$ cat src/rtl/fifo_burst_reader.sv
// Read-side master for the team FIFO: pops exactly `length` words per burst and
// presents them on a valid/ready stream through a 2-entry skid buffer.
module fifo_burst_reader #(
  parameter int unsigned SIZE  = 16,
  parameter int unsigned DEPTH = 4,
  parameter int unsigned LEN_W = 8
) (
  input  logic             clk,
  input  logic             reset,
  input  logic             start,
  input  logic [LEN_W-1:0] length,
  output logic             busy,
  output logic             done,
  input  logic             fifo_empty,
  input  logic [SIZE-1:0]  fifo_data,
  output logic             fifo_read_update,
  output logic             out_valid,
  input  logic             out_ready,
  output logic [SIZE-1:0]  out_data,
  output logic             out_last
);

  if (DEPTH == 0) begin : g_depth_chk
    $error("fifo_burst_reader: DEPTH must be nonzero");
  end

  typedef enum logic [1:0] {IDLE, READ, DRAIN} state_t;

  state_t                     state;
  state_t                     state_nxt;
  logic                       done_nxt;
  logic [LEN_W-1:0]           remaining;
  logic [1:0][SIZE-1:0]       buf_data;
  logic [1:0]                 buf_last;
  logic                       wr_ptr;
  logic                       rd_ptr;
  logic [1:0]                 occ;
  logic                       pop_c;
  logic                       xfer_c;
  logic                       load_c;

  // Pop only while words are still owed and the buffer has a free slot.
  assign pop_c  = (state == READ) && !fifo_empty && (remaining != '0) && (occ != 2'd2);
  assign xfer_c = out_valid && out_ready;
  assign load_c = (state == IDLE) && start && (length != '0);

  assign fifo_read_update = pop_c;
  assign busy             = (state != IDLE);
  assign out_valid        = (occ != 2'd0);
  assign out_data         = buf_data[rd_ptr];
  assign out_last         = buf_last[rd_ptr];

  always_ff @(posedge clk or negedge reset) begin
    if (!reset) begin
      state <= IDLE;
      done  <= 1'b0;
    end else begin
      state <= state_nxt;
      done  <= done_nxt;
    end
  end

  always_comb begin
    state_nxt = state;
    done_nxt  = 1'b0;
    unique case (state)
      IDLE: begin
        if (start) begin
          if (length != '0) state_nxt = READ;
          else              done_nxt  = 1'b1;
        end
      end
      READ: begin
        if (pop_c && (remaining == LEN_W'(1))) state_nxt = DRAIN;
      end
      DRAIN: begin
        // The last-tagged word can only be at the head once popping has finished.
        if (xfer_c && out_last) begin
          state_nxt = IDLE;
          done_nxt  = 1'b1;
        end
      end
      default: state_nxt = IDLE;
    endcase
  end

  // Burst counter and output buffer.
  always_ff @(posedge clk or negedge reset) begin
    if (!reset) begin
      remaining <= '0;
      buf_data  <= '0;
      buf_last  <= '0;
      wr_ptr    <= 1'b0;
      rd_ptr    <= 1'b0;
      occ       <= 2'd0;
    end else begin
      if (load_c)     remaining <= length;
      else if (pop_c) remaining <= remaining - LEN_W'(1);

      if (pop_c) begin
        buf_data[wr_ptr] <= fifo_data;
        buf_last[wr_ptr] <= (remaining == LEN_W'(1));
        wr_ptr           <= ~wr_ptr;
      end

      if (xfer_c) rd_ptr <= ~rd_ptr;

      unique case ({pop_c, xfer_c})
        2'b10:   occ <= occ + 2'd1;
        2'b01:   occ <= occ - 2'd1;
        default: occ <= occ;
      endcase
    end
  end

endmodule

$ cat config.mk
export PLATFORM = ihp-sg13g2
export DESIGN_NAME = fifo_burst_reader
export DESIGN_NICKNAME = d
export VERILOG_FILES = /design/src/rtl/fifo_burst_reader.sv
export SDC_FILE = /design/constraint.sdc
export NUM_CORES = 1
export LEC_CHECK = 0
export BUFFER_PORTS_ARGS = -buffer_cell sg13g2_buf_1
export CORE_MARGIN = 20
export CORE_UTILIZATION = 38
export DETAILED_ROUTE_END_ITERATION = 8
export GPL_TIMING_DRIVEN = 0
export PLACE_DENSITY = 0.65
export SYNTH_ARGS = -nofsm -noshare
export SYNTH_HDL_FRONTEND = slang
export SYNTH_SLANG_ARGS = --single-unit
$ cat constraint.sdc
create_clock -name clk -period 1.5 [get_ports clk]
set_input_delay 0.225 -clock clk [delete_from_list [all_inputs] [get_ports clk]]
set_output_delay 0.225 -clock clk [all_outputs]
set_load 0.05 [all_outputs]
==> results of run 1 <==
state kept, by name, summed over array words and instances (netlist names):
name / flops
buf_data: 32
remaining: 8
buf_last: 2
occ: 2
state: 2
done: 1
rd_ptr: 1
wr_ptr: 1
where the power goes:
group	internal (uW)	switching [uW]	total, uW
logic	1170	1290	2460
clock network	235	293	529
registers	2610	227	2840
per-layer routing:
layer	wire length (microns)	track usage, %	part of all wire (%)	vias to the layer above
Metal3	3740	8.61	50	7
Metal5	0	0	0	-
Metal2	3770	11.5	50	740
Metal4	25	0	0.33	0
Metal1	-	-	-	879
worst paths after layout:
path,from,to,slack (ns),cells past startpoint
setup / recovery,remaining[3]$_DFFE_PN0P_,buf_data[21]$_DFFE_PN0P_,0.09,8
hold / removal,length[7],remaining[7]$_DFFE_PN0P_,0.18,3
setup reg to reg,remaining[3]$_DFFE_PN0P_,buf_data[21]$_DFFE_PN0P_,0.09,8
hold reg to reg,buf_last[1]$_DFFE_PN0P_,buf_last[1]$_DFFE_PN0P_,0.30,2
max in group asynchronous,reset,buf_data[7]$_DFFE_PN0P_,0.67,4
min in group asynchronous,reset,wr_ptr$_DFFE_PN0P_,0.44,3
final cells by class:
type,instances,area [sq um]
inverter,9,50.8
buffer,8,178
multi-input combinational,127,1680
fill,627,5780
timing repair buffer,66,561
clock buffer,9,131
sequential,49,2400
clock inverter,7,38.1
placed cells by master, fill, tap and decap left out, drive strengths merged:
master and n:
a22oi 5, and2 3, xnor2 3, nor4 4
buf 83, nand2b 3, o21ai 13, nand2 11
nor2 7, xor2 1, mux2 49, nand4 2
or3 1, nor3 6, a21oi 5, or2 2
inv 16, dfrbpq 49, nand3 4, or4 1
nand3b 3, nor2b 4
cells in the mapped netlist:
cell	n
sg13g2_o21ai_1	13
sg13g2_nand3b_1	3
sg13g2_or4_1	1
sg13g2_mux2_1	36
sg13g2_nand4_1	2
sg13g2_nand2_2	1
sg13g2_buf_2	1
sg13g2_a22oi_1	5
sg13g2_nor4_1	3
sg13g2_a21oi_1	5
sg13g2_mux2_2	13
sg13g2_nor2_1	7
sg13g2_inv_2	1
sg13g2_nor3_2	1
sg13g2_nand2b_2	1
sg13g2_dfrbpq_1	49
sg13g2_buf_4	1
sg13g2_nor4_2	1
sg13g2_buf_1	2
sg13g2_xnor2_1	3
sg13g2_nand2_1	10
sg13g2_buf_16	2
sg13g2_and2_1	3
sg13g2_nand3_1	4
sg13g2_xor2_1	1
sg13g2_nor3_1	5
sg13g2_nand2b_1	2
sg13g2_buf_8	2
sg13g2_or2_1	2
sg13g2_inv_1	8
sg13g2_nor2b_1	4
sg13g2_or3_1	1
through the flow:
step | util (%) | hold slack (ns) | std cells
6_report | 46.6 | 0.180 | 275
5_1_grt | 46.6 | 0.173 | 275
4_1_cts | 46.3 | 0.173 | 275
3_5_place_dp | 44.0 | 0.272 | 257
3_3_place_gp | 43.0 | 0.271 | 242
2_1_floorplan | - | 0.253 | 193
cells by family after synthesis:
logic type	share of synthesized area, %
compound gates	5.05
xor+xnor	1.35
buf+inv	5.27
flops	55.8
mux	21.2
simple gates	11.3
worst max-delay path: cells and delay by family (launching register included):
kind	cells	cell delay [ns]
flip-flops	1	0.21
AND/OR/NAND/NOR	3	0.45
multiplexers	1	0.19
buffers and inverters	4	0.44
timing repair:
item / 4_1_cts / 5_1_grt
endpoints found under the setup margin: 27 / 22
pin swaps: 2 / 2
hold endpoints to repair: 0 / 0
setup buffers: 2 / 0
gates resized for setup: 21 / 7
==> results, run 1 <==
- The run finished with clean final reports.
- The via count of the first global-routing pass was between 1500 and 2000.
- The global-route usage over all layers is 4.96%.
- After global routing the overflow that remains totals 0.
- The post-synth net total is 222.
- The number of unique standard cell types used by synthesis is 32.
- Summing internal, switching and leakage power gives just under 6000 uW.
- Counting flops and latches in the post-synthesis netlist gives 49.
- The synthesized design spends more area on one cell type than any other, namely sg13g2_dfrbpq_1.
- Entering global routing, the biggest net connects 9 pins.
- TritonCTS built the clock tree.
- The number of endpoints failing setup at the final stage is 0.
- The required time at the worst-slack endpoint is roughly 1.6 ns.
- The share of final-layout standard cells stronger than drive strength 1 is 19.3%.
- The path type of the worst setup path is reg -> reg.
- Of the synthesized area, sequential elements account for 55.8%.
- Relative to the synthesized area, the layout overhead comes to 17.2%.
- The number of H-tree branching levels is 3.
- The floorplan step defined a die boundary enclosing between 0.02 and 0.025 sq mm.
- The tree built by TritonCTS fans out to 49 sinks.
- After technology mapping, the gate count stands at 193.
- The total core area is 0.0108 sq mm.
- The final clock skew is 0.00367 ns.
- Max-cap violations in this run came to 0.
- The fmax is 707 MHz.
- Input and output buffers added on the ports amount to 49.
- The leakage dissipation is 0.392 uW.
- 0 antenna diodes ended up in the layout.
- The final period demand of the worst path is between 1 and 1.5 ns.
- After detailed routing, the number of vias per cell comes to 5.91.
- Walking the worst path, the cells encountered are or4_1, nand2b_2, nand3_1, buf_8, buf_4, buf_16, buf_2, mux2_1.
- Measured along the y axis, the die boundary spans 146 microns.
- The actual slew at the worst max-slew pin is 0.303 ns.
- The routed length per instance is 27.4 microns.
- The first global-routing pass estimated 11.9 mm of wire.
- For this design, the slowest cell found on the critical path is sg13g2_or4_1.
- The number of max-fanout violations in the final report is 0.
- The signal arrival time at the worst endpoint is between 1.5 and 2 ns.
- The maximum net fanout on the critical path is 8.
- The max-slew violation count is 0.
- The number of DRC violations after detailed routing is 0.
- The wire-length estimate of the detail-placed layout is 5.88 mm.
- The placer's final routability congestion estimate is 0.518.
- The number of tap instances is 0.
- The class of the worst hold path is in -> reg.
- For this block, the routed nets add up to 7.53 mm of wire.
- After the first detailed-routing iteration, the DRC count stood at 57.
- The routed via count is 1626.
- The largest vdd supply drop is around 5.5 mV.
- The total negative slack for setup checks is 0 ns.
- The share of synthesized area in the top cell type comes to 55.8%.
- Ranked by total cell area, the synthesized netlist is headed by sg13g2_dfrbpq_1 56%, sg13g2_mux2_1 15%, sg13g2_mux2_2 6.0%, sg13g2_o21ai_1 2.7%, sg13g2_buf_16 2.1%.
- The endpoint class of the critical path is a flop.
- Headroom to the max-slew limit came out at 87.9%.
- The element type at the critical path start is a flop.
- The root buffer cell chosen for the clock tree is sg13g2_buf_4.
- The initial standard-cell utilization of the core is 39.8%.
- The worst setup slack after placement is -0.323 ns.
- In this run the remaining antenna-violating nets after routing total 0.
- The netlist area before placement is 0.00430 sq mm.
- Counting along the longest clock path gives a buffer depth of 2.
- Across all setup checks in the final design, the least slack found is 0.0852 ns.
- For this run, the number of Yosys warnings is 1.
- Buffers inserted during clock tree synthesis total 9.
- The number of primary I/O pins is 50.
- The CTS clock-pin slew for the worst setup and hold paths is ~0.05 ns.
- In the final design database the tool counted between 200 and 300 nets.
- The largest stage delay on the critical path is 0.22 ns.
- After routing the design area is about 0.005 sq mm.
- The worst-skew pair later-pin latency is around 0.23 ns.
- After clock tree synthesis, the flow added hold-fix buffers numbering 0.
- The floorplan die width is 146 microns.
- The final hold violation count came to 0.
- In this run the power density over the cells is between 1000 and 1500 mW/mm^2.
- Dividing the final minimum period by the clock period gives 94.3%.
- The floorplan has 27 rows.
- Dividing the synthesized area by the synthesized cell count gives 22.3 sq um.
- The total iterations of the first detailed-routing run is 4.
- Setup repair after global routing left no endpoint under its margin.
- The number of antenna violations at the first check in global routing was 0.
- The cell area after placement is 0.00477 sq mm.
(Power assumes the default switching activity.)
==> inputs of run 2 (changes only) <==
Settings changed: PLACE_DENSITY 0.65 to 0.68.
Clock period 1.5 ns to 1.3 ns, I/O delays scaled along.
==> results, run 2 (synthesis results as in run 1) <==
- The pin count of the biggest net entering global routing came to 9 (unchanged).
- The number of fill cells came to 623 (-0.64%).
- The via count of the first global-routing pass is 1930 (+2.4%).
- The root buffer cell is sg13g2_buf_4.
- The placer's final routability congestion estimate was 0.514 (-0.83%).
- The path type of the worst setup path is reg -> out.
- The total detailed-routing wirelength is 8.14 mm (+8.1%).
- Setup repair after global routing could not meet its margin everywhere.
- The worst-skew pair later-pin latency is 0.23 ns (about the same).
- The largest registers in the layout are buf_data (32), remaining (8).
- The die span in y was 146 microns (unchanged).
- The worst setup slack after placement is -0.539 ns (-0.217 ns).
- The area of the die is 0.0214 sq mm (unchanged).
- The area overhead of the layout relative to synthesis is 22.0%.
- The sink count of the clock tree is 49 (unchanged).
- The routed via count is 1706 (+4.9%).
- The actual slew at the worst max-slew pin is 0.248 ns (-0.0556 ns).
- The final design instance area without fill came to 0.00525 sq mm (+4.1%).
- The total negative slack for setup checks is 0 ns (unchanged).
- The routed design could run at a clock period as short as 1.29 ns.
- The placed wire-length estimate is 6.06 mm (+3.2%).
- The final net count was 309 (+3.3%).
- The endpoint class of the critical path is an output pin.
- The leakage dissipation is 0.383 uW (-2.5%).
- The total core area is 0.0108 sq mm (unchanged).
- The post-route worst hold slack is 0.138 ns (-0.0419 ns).
- The post-detailed-route count of antenna-violating nets is 0 (unchanged).
- The CTS clock-pin slew for the worst setup and hold paths is 0.05 ns (about the same).
- The final hold violation count is 0 (unchanged).
- The maximum number of buffers from clock root to sink is 2 (unchanged).
- The signal arrival time at the worst endpoint was 1.09 ns (-0.44 ns).
- The flip-flop count of the largest register after layout came to 32 (unchanged).
- The max-slew violation count is 0 (unchanged).
- The class of the worst hold path is in -> reg.
- The share of the clock period used by the worst path after layout is about 99%.
- More flip-flops sit in one register than any other, and that register is buf_data.
- The global-route wire length before repair was 12.4 mm (+4.2%).
- The cell area after placement is 0.00477 sq mm (unchanged).
- The number of inserted diodes was 0 (unchanged).
- The max capacitance violation total is 0 (unchanged).
- The number of max-fanout violations in the final report is 0 (unchanged).
- The floorplan die width is 146 microns (unchanged).
- The count of port buffers added during placement is 49 (unchanged).
- The largest vdd supply drop is 8.75 mV (+58%).
- In the layout the commonest cells are 62 x sg13g2_buf_1, 44 x sg13g2_dfrbpq_1, 36 x sg13g2_mux2_1.
- The global-route congestion overflow total came to 0 (unchanged).
- The hold-fix buffer count after cts was 0 (unchanged).
- The slack of the critical path is 0.0128 ns (-0.0724 ns).
- The initial standard-cell utilization of the core is 39.8% (unchanged).
- The number of DRC violations after detailed routing is 0 (unchanged).
- The power density relative to cell area is 1340 mW/mm^2 (+16%).
- The leading cell type in the layout, fill and taps excluded is sg13g2_buf_1.
- The total number of placement rows is 27 (unchanged).
- The number of antenna violations at the first check in global routing is 0 (unchanged).
- The number of primary I/O pins is 50 (unchanged).
- The fmax is 777 MHz.
- The number of buffers created by CTS was 9 (unchanged).
- The routed length per instance is 28.6 microns (+4.3%).
- The flow ran to the end, and the final reports show no timing, DRC or antenna violations.
- The share of final-layout standard cells stronger than drive strength 1 is 18.9% (-0.33 points).
- The number of H-tree branching levels is 3 (unchanged).
- The relative slew slack is 90.1% (+2.2 points).
- The total iterations of the first detailed-routing run is 4 (unchanged).
- The number of endpoints failing setup at the final stage is 0 (unchanged).
- TritonCTS built the clock tree.
- The maximum net fanout on the critical path was 6 (-2).
- The worst setup path is launched from a flop.
- The number of DRC markers after the initial detailed-route iteration came to 70 (+23%).
- The global-route usage over all layers is 5.26% (+0.31 points).
- The number of tap instances came to 0 (unchanged).
- The required time at the worst-slack endpoint came to 1.11 ns (-0.51 ns).
- The final clock skew was 0.00463 ns (+0.000963 ns).
- The via count normalized by instance count is 5.99 (+1.2%).
-- run 2: cell types whose count changed in the layout (fill, tap and decap cells not counted), moves of 2 or more --
| cell | before | now |
|---|---|---|
| sg13g2_buf_1 | 50 | 62 |
| sg13g2_buf_2 | 13 | 2 |
| sg13g2_buf_4 | 14 | 18 |
| sg13g2_dfrbpq_1 | 48 | 44 |
| sg13g2_dfrbpq_2 | 1 | 5 |
| sg13g2_buf_8 | 4 | 7 |
| sg13g2_buf_16 | 2 | 4 |
-- run 2: report_power, final --
group,switching (uW),internal (uW)
registers,274,3030
logic,1570,1570
clock network,339,271
total,2180,4870
-- run 2: what timing repair did --
action,4_1_cts,5_1_grt
pin swaps,6,4
setup buffers,7,7
endpoints found under the setup margin,53,23
gates resized for setup,40,8
-- run 2: worst paths after layout --
path / slack, ns / startpoint / cells past startpoint / to
max in group asynchronous: 0.41 / reset / 4 / buf_data[4]$_DFFE_PN0P_
min in group asynchronous: 0.29 / reset / 2 / state[0]$_DFFE_PN0P_
worst min register to register: 0.29 / buf_last[1]$_DFFE_PN0P_ / 2 / buf_last[1]$_DFFE_PN0P_
worst min-delay path: 0.14 / out_ready / 2 / occ[1]$_DFFE_PN0P_
worst max register to register: 0.03 / remaining[0]$_DFFE_PN0P_ / 8 / buf_data[10]$_DFFE_PN0P_
worst max-delay path: 0.01 / remaining[0]$_DFFE_PN0P_ / 6 / fifo_read_update
-- run 2: metrics by stage --
stage / cells / total power (uW) / utilization, %
after global placement: 242 / 5940 / 43.0
after CTS: 279 / 6980 / 47.6
final: 285 / 7050 / 48.5
after floorplan: 193 / 5410 / -
after detailed placement: 257 / 6030 / 44.0
after global routing: 285 / 7380 / 48.5
-- run 2: metal layers --
| metal | GRT usage, % | wire [microns] |
|---|---|---|
| Metal5 | 0 | 0 |
| Metal4 | 0 | 32 |
| Metal3 | 9.33 | 3940 |
| Metal2 | 12.0 | 4170 |
-- run 2: area by class of cell --
| cell class | count | area [sq um] | share of cell area [%] |
|---|---|---|---|
| clock buffers | 9 | 131 | 2.49 |
| clock inverters | 7 | 38.1 | 0.726 |
| flip-flops and latches | 49 | 2410 | 45.9 |
| repair buffers | 78 | 784 | 14.9 |
| inverters | 9 | 50.8 | 0.968 |
| plain buffers | 6 | 161 | 3.08 |
| multi-input cells | 127 | 1680 | 31.9 |
-- run 2: critical path, stage by stage (launching register included) --
cell and delay, ns:
sg13g2_dfrbpq_2 0.21, sg13g2_or4_1 0.22, sg13g2_nand2b_2 0.15, sg13g2_nand2_2 0.07, sg13g2_inv_2 0.05, sg13g2_buf_8 0.08
sg13g2_buf_16 0.08
==> inputs of run 3 (changes only) <==
Settings changed: ABC_AREA set to 1, PLACE_DENSITY 0.68 to 0.67.
==> results, run 3 <==
- The signal arrival time at the worst endpoint came to 1.02 ns (-0.07 ns).
- Yosys instantiated no cell more often than sg13g2_nand2_1.
- The die span in y is 148 microns (+0.93%).
- The placer's final routability congestion estimate is 0.494 (-3.9%).
- The number of DRC violations after detailed routing is 0 (unchanged).
- The global-route usage over all layers is 5.64% (+0.37 points).
- The number of storage elements in the synthesis netlist is 49 (unchanged).
- The number of endpoints failing setup at the final stage was 0 (unchanged).
- Yosys attributes the largest share of cell area to sg13g2_dfrbpq_1 54%, sg13g2_nand2_1 14%, sg13g2_o21ai_1 7.8%, sg13g2_mux2_1 6.6%, sg13g2_inv_1 3.8%.
- The worst setup path is captured at an output pin.
- The fmax was 823 MHz (+5.9%).
- The placed instance count came to 343 (+33%).
- The number of warnings issued by yosys was 1 (unchanged).
- The setup path with the least slack is of type reg -> out.
- The mean cell area of the mapped netlist is 16.0 sq um (-28%).
- Sorting the synthesized cells by how often they occur yields 84 x sg13g2_nand2_1, 49 x sg13g2_dfrbpq_1, 38 x sg13g2_o21ai_1.
- The maximum net fanout on the critical path is 5 (-1).
- Counting stages on the worst path, the most repeated cell is sg13g2_nor2_2.
- The flip-flop count of the largest register after layout was 32 (unchanged).
- The share of the clock period used by the worst path after layout came to 93.5% (-5.5 points).
- The post-route worst hold slack came to 0.144 ns (+0.00602 ns).
- The CTS clock-pin slew for the worst setup and hold paths is 0.05 ns (about the same).
- The hold-fix buffer count after cts is 0 (unchanged).
- The number of DRC markers after the initial detailed-route iteration is 81 (+16%).
- The core occupancy in the finished layout is 48.8% (+0.28 points).
- The maximum number of buffers from clock root to sink is 2 (unchanged).
- Setup repair after global routing could not meet its margin everywhere.
- The post-synth net total was 305 (+37%).
- The final net count is 398 (+29%).
- The number of tap instances is 0 (unchanged).
- The initial standard-cell utilization of the core was 40.2% (+0.48 points).
- The routed length per instance is 23.5 microns (-18%).
- The leakage dissipation came to 0.376 uW (-1.6%).
- The cell with the biggest individual delay on the critical path is sg13g2_dfrbpq_1.
- The instance count of the mapped netlist is 276 (+43%).
- The leading cell type in the layout, fill and taps excluded is sg13g2_nand2_1.
- The max-slew violation count was 0 (unchanged).
- The number of antenna violations at the first check in global routing was 0 (unchanged).
- The via count normalized by instance count was 5.45 (-8.9%).
- The area overhead of the layout relative to synthesis is 21.2%.
- The global-route congestion overflow total is 0 (unchanged).
- Ranked by flip-flop count, first place goes to buf_data.
- The placed wire-length estimate is 6.64 mm (+9.6%).
- The share of the yosys chip area belonging to registers is 54.4% (-1.4 points).
- The area of the die is 0.0218 sq mm (+1.9%).
- The total power draw was 3230 uW (-54%).
- The total number of placement rows is 27 (unchanged).
- The largest registers in the layout are buf_data (32), remaining (8).
- The number of unique standard cell types used by synthesis came to 22 (-31%).
- The largest vdd supply drop was 8.53 mV (-2.5%).
- The total core area is 0.0110 sq mm (+1.4%).
- The largest stage delay on the critical path is 0.19 ns (-0.03 ns).
- The element type at the critical path start is a flop.
- The count of port buffers added during placement is 49 (unchanged).
- The number of buffers created by CTS is 9 (unchanged).
- The clock tree from TritonCTS is built.
- The total detailed-routing wirelength was 8.79 mm (+7.9%).
- The global-route wire length before repair is 13.6 mm (+9.1%).
- The class of the worst hold path is in -> reg.
- The sink count of the clock tree came to 49 (unchanged).
- The number of primary I/O pins is 50 (unchanged).
- The relative slew slack came to 90.6% (+0.48 points).
- The number of inserted diodes is 0 (unchanged).
- The floorplan die width is 148 microns (+0.93%).
- The power density relative to cell area is 603 mW/mm^2 (-55%).
- The netlist area before placement came to 0.00441 sq mm (+2.6%).
- The number of max-fanout violations in the final report is 0 (unchanged).
- The final hold violation count is 0 (unchanged).
- The actual slew at the worst max-slew pin is 0.236 ns (-0.0121 ns).
- The max capacitance violation total is 0 (unchanged).
- The cell type with the highest aggregate area in the netlist is sg13g2_dfrbpq_1.
- The total negative slack for setup checks is 0 ns (unchanged).
- The critical path goes through inv_2, nor2_2, nand3_1, nor2_2, buf_2, buf_8, buf_16.
- The number of H-tree branching levels is 3 (unchanged).
- The top cell type's share of synthesized area came to 54.4% (-1.4 points).
- The flow ran to the end, and the final reports show no timing, DRC or antenna violations.
- The tree is rooted in a sg13g2_buf_4.
- The commonest register cell after synthesis is sg13g2_dfrbpq_1.
- The final period demand of the worst path came to 1.22 ns (-0.0717 ns).
- The pin count of the biggest net entering global routing is 9 (unchanged).
- The total iterations of the first detailed-routing run is 4 (unchanged).
- The via count of the first global-routing pass was 2079 (+7.7%).
- The post-detailed-route count of antenna-violating nets is 0 (unchanged).
- The final clock skew is 0.00491 ns (+0.000283 ns).
- The routed via count is 2040 (+20%).
- The top cell types in the final layout, fill and taps aside, are 84 x sg13g2_nand2_1, 65 x sg13g2_buf_1, 47 x sg13g2_dfrbpq_1.
- The worst-skew pair later-pin latency is 0.23 ns (about the same).
- The share of final-layout standard cells stronger than drive strength 1 is 12.6% (-6.4 points).
- The required time at the worst-slack endpoint is 1.11 ns (about the same).
- The non-filler instance count after layout is 374 (+31%).
## run 3: changes by cell type after synthesis, sizes merged, moves of 4 or more
cell and delta:
nor3 -6, inv +23, mux2 -33, nor4 -4, nand3 +9, nor2 +10
a21oi -4, o21ai +25, a22oi -5, nand2 +75
## run 3: logic make-up (layout without fill, tap and decap cells)
logic type | after synthesis | after routing | synth area share (%)
simple gates | 125 | 125 | 22.3
flops | 49 | 49 | 54.4
buf+inv | 42 | 140 | 7.07
compound gates | 39 | 39 | 8.01
mux | 16 | 16 | 6.58
xor+xnor | 5 | 5 | 1.64
## run 3: final timing paths
check	from	cells past startpoint	slack, ns	endpoint
min reg2reg	buf_data[4]$_DFFE_PN0P_	2	0.29	buf_data[4]$_DFFE_PN0P_
min in group asynchronous	reset	2	0.32	state[0]$_DFFE_PN0P_
max in group asynchronous	reset	5	0.27	buf_data[24]$_DFFE_PN0P_
min	fifo_data[9]	3	0.14	buf_data[25]$_DFFE_PN0P_
max reg2reg	state[0]$_DFFE_PN0P_	10	0.10	buf_data[6]$_DFFE_PN0P_
max	state[0]$_DFFE_PN0P_	7	0.08	fifo_read_update
## run 3: final cells by class
type | count | area, sq um
multi-input cells | 185 | 1700
repair buffers | 83 | 773
fillers | 656 | 5620
clock inverters | 7 | 38.1
flip-flops and latches | 49 | 2400
clock buffers | 9 | 131
inverters | 32 | 176
plain buffers | 9 | 129
## run 3: report_power, final
group          internal (uW)  total (uW)  switching [uW]
sequential              2100        2130            28.7
combinational            253         482             229
clock                    272         619             347
## run 3: worst max-delay path: cells and delay by family (launching register included)
family | cells | cell delay (ns)
buffers and inverters | 4 | 0.30
DFF | 1 | 0.19
and+or+nand+nor | 3 | 0.31
## run 3: per-layer routing
metal / wire length (microns) / vias up / global-route usage, %
Metal1: - / 1097 / -
Metal2: 5090 / 904 / 15.4
Metal3: 3460 / 37 / 7.99
Metal4: 223 / 2 / 0.128
Metal5: 12 / - / 0
## run 3: through the flow
stage / worst slack [ns] / area, sq um
after floorplan: 0.140 / 4410
after global placement: -0.334 / 4770
after detailed placement: -0.208 / 4900
after CTS: 0.00675 / 5210
after global routing: -0.0150 / 5350
final: 0.0845 / 5350
## run 3: what timing repair did
item / CTS / global route
gates resized for setup: 28 / 8
setup endpoints to repair: 20 / 33
pin swaps: 2 / 5
setup buffers: 3 / 13
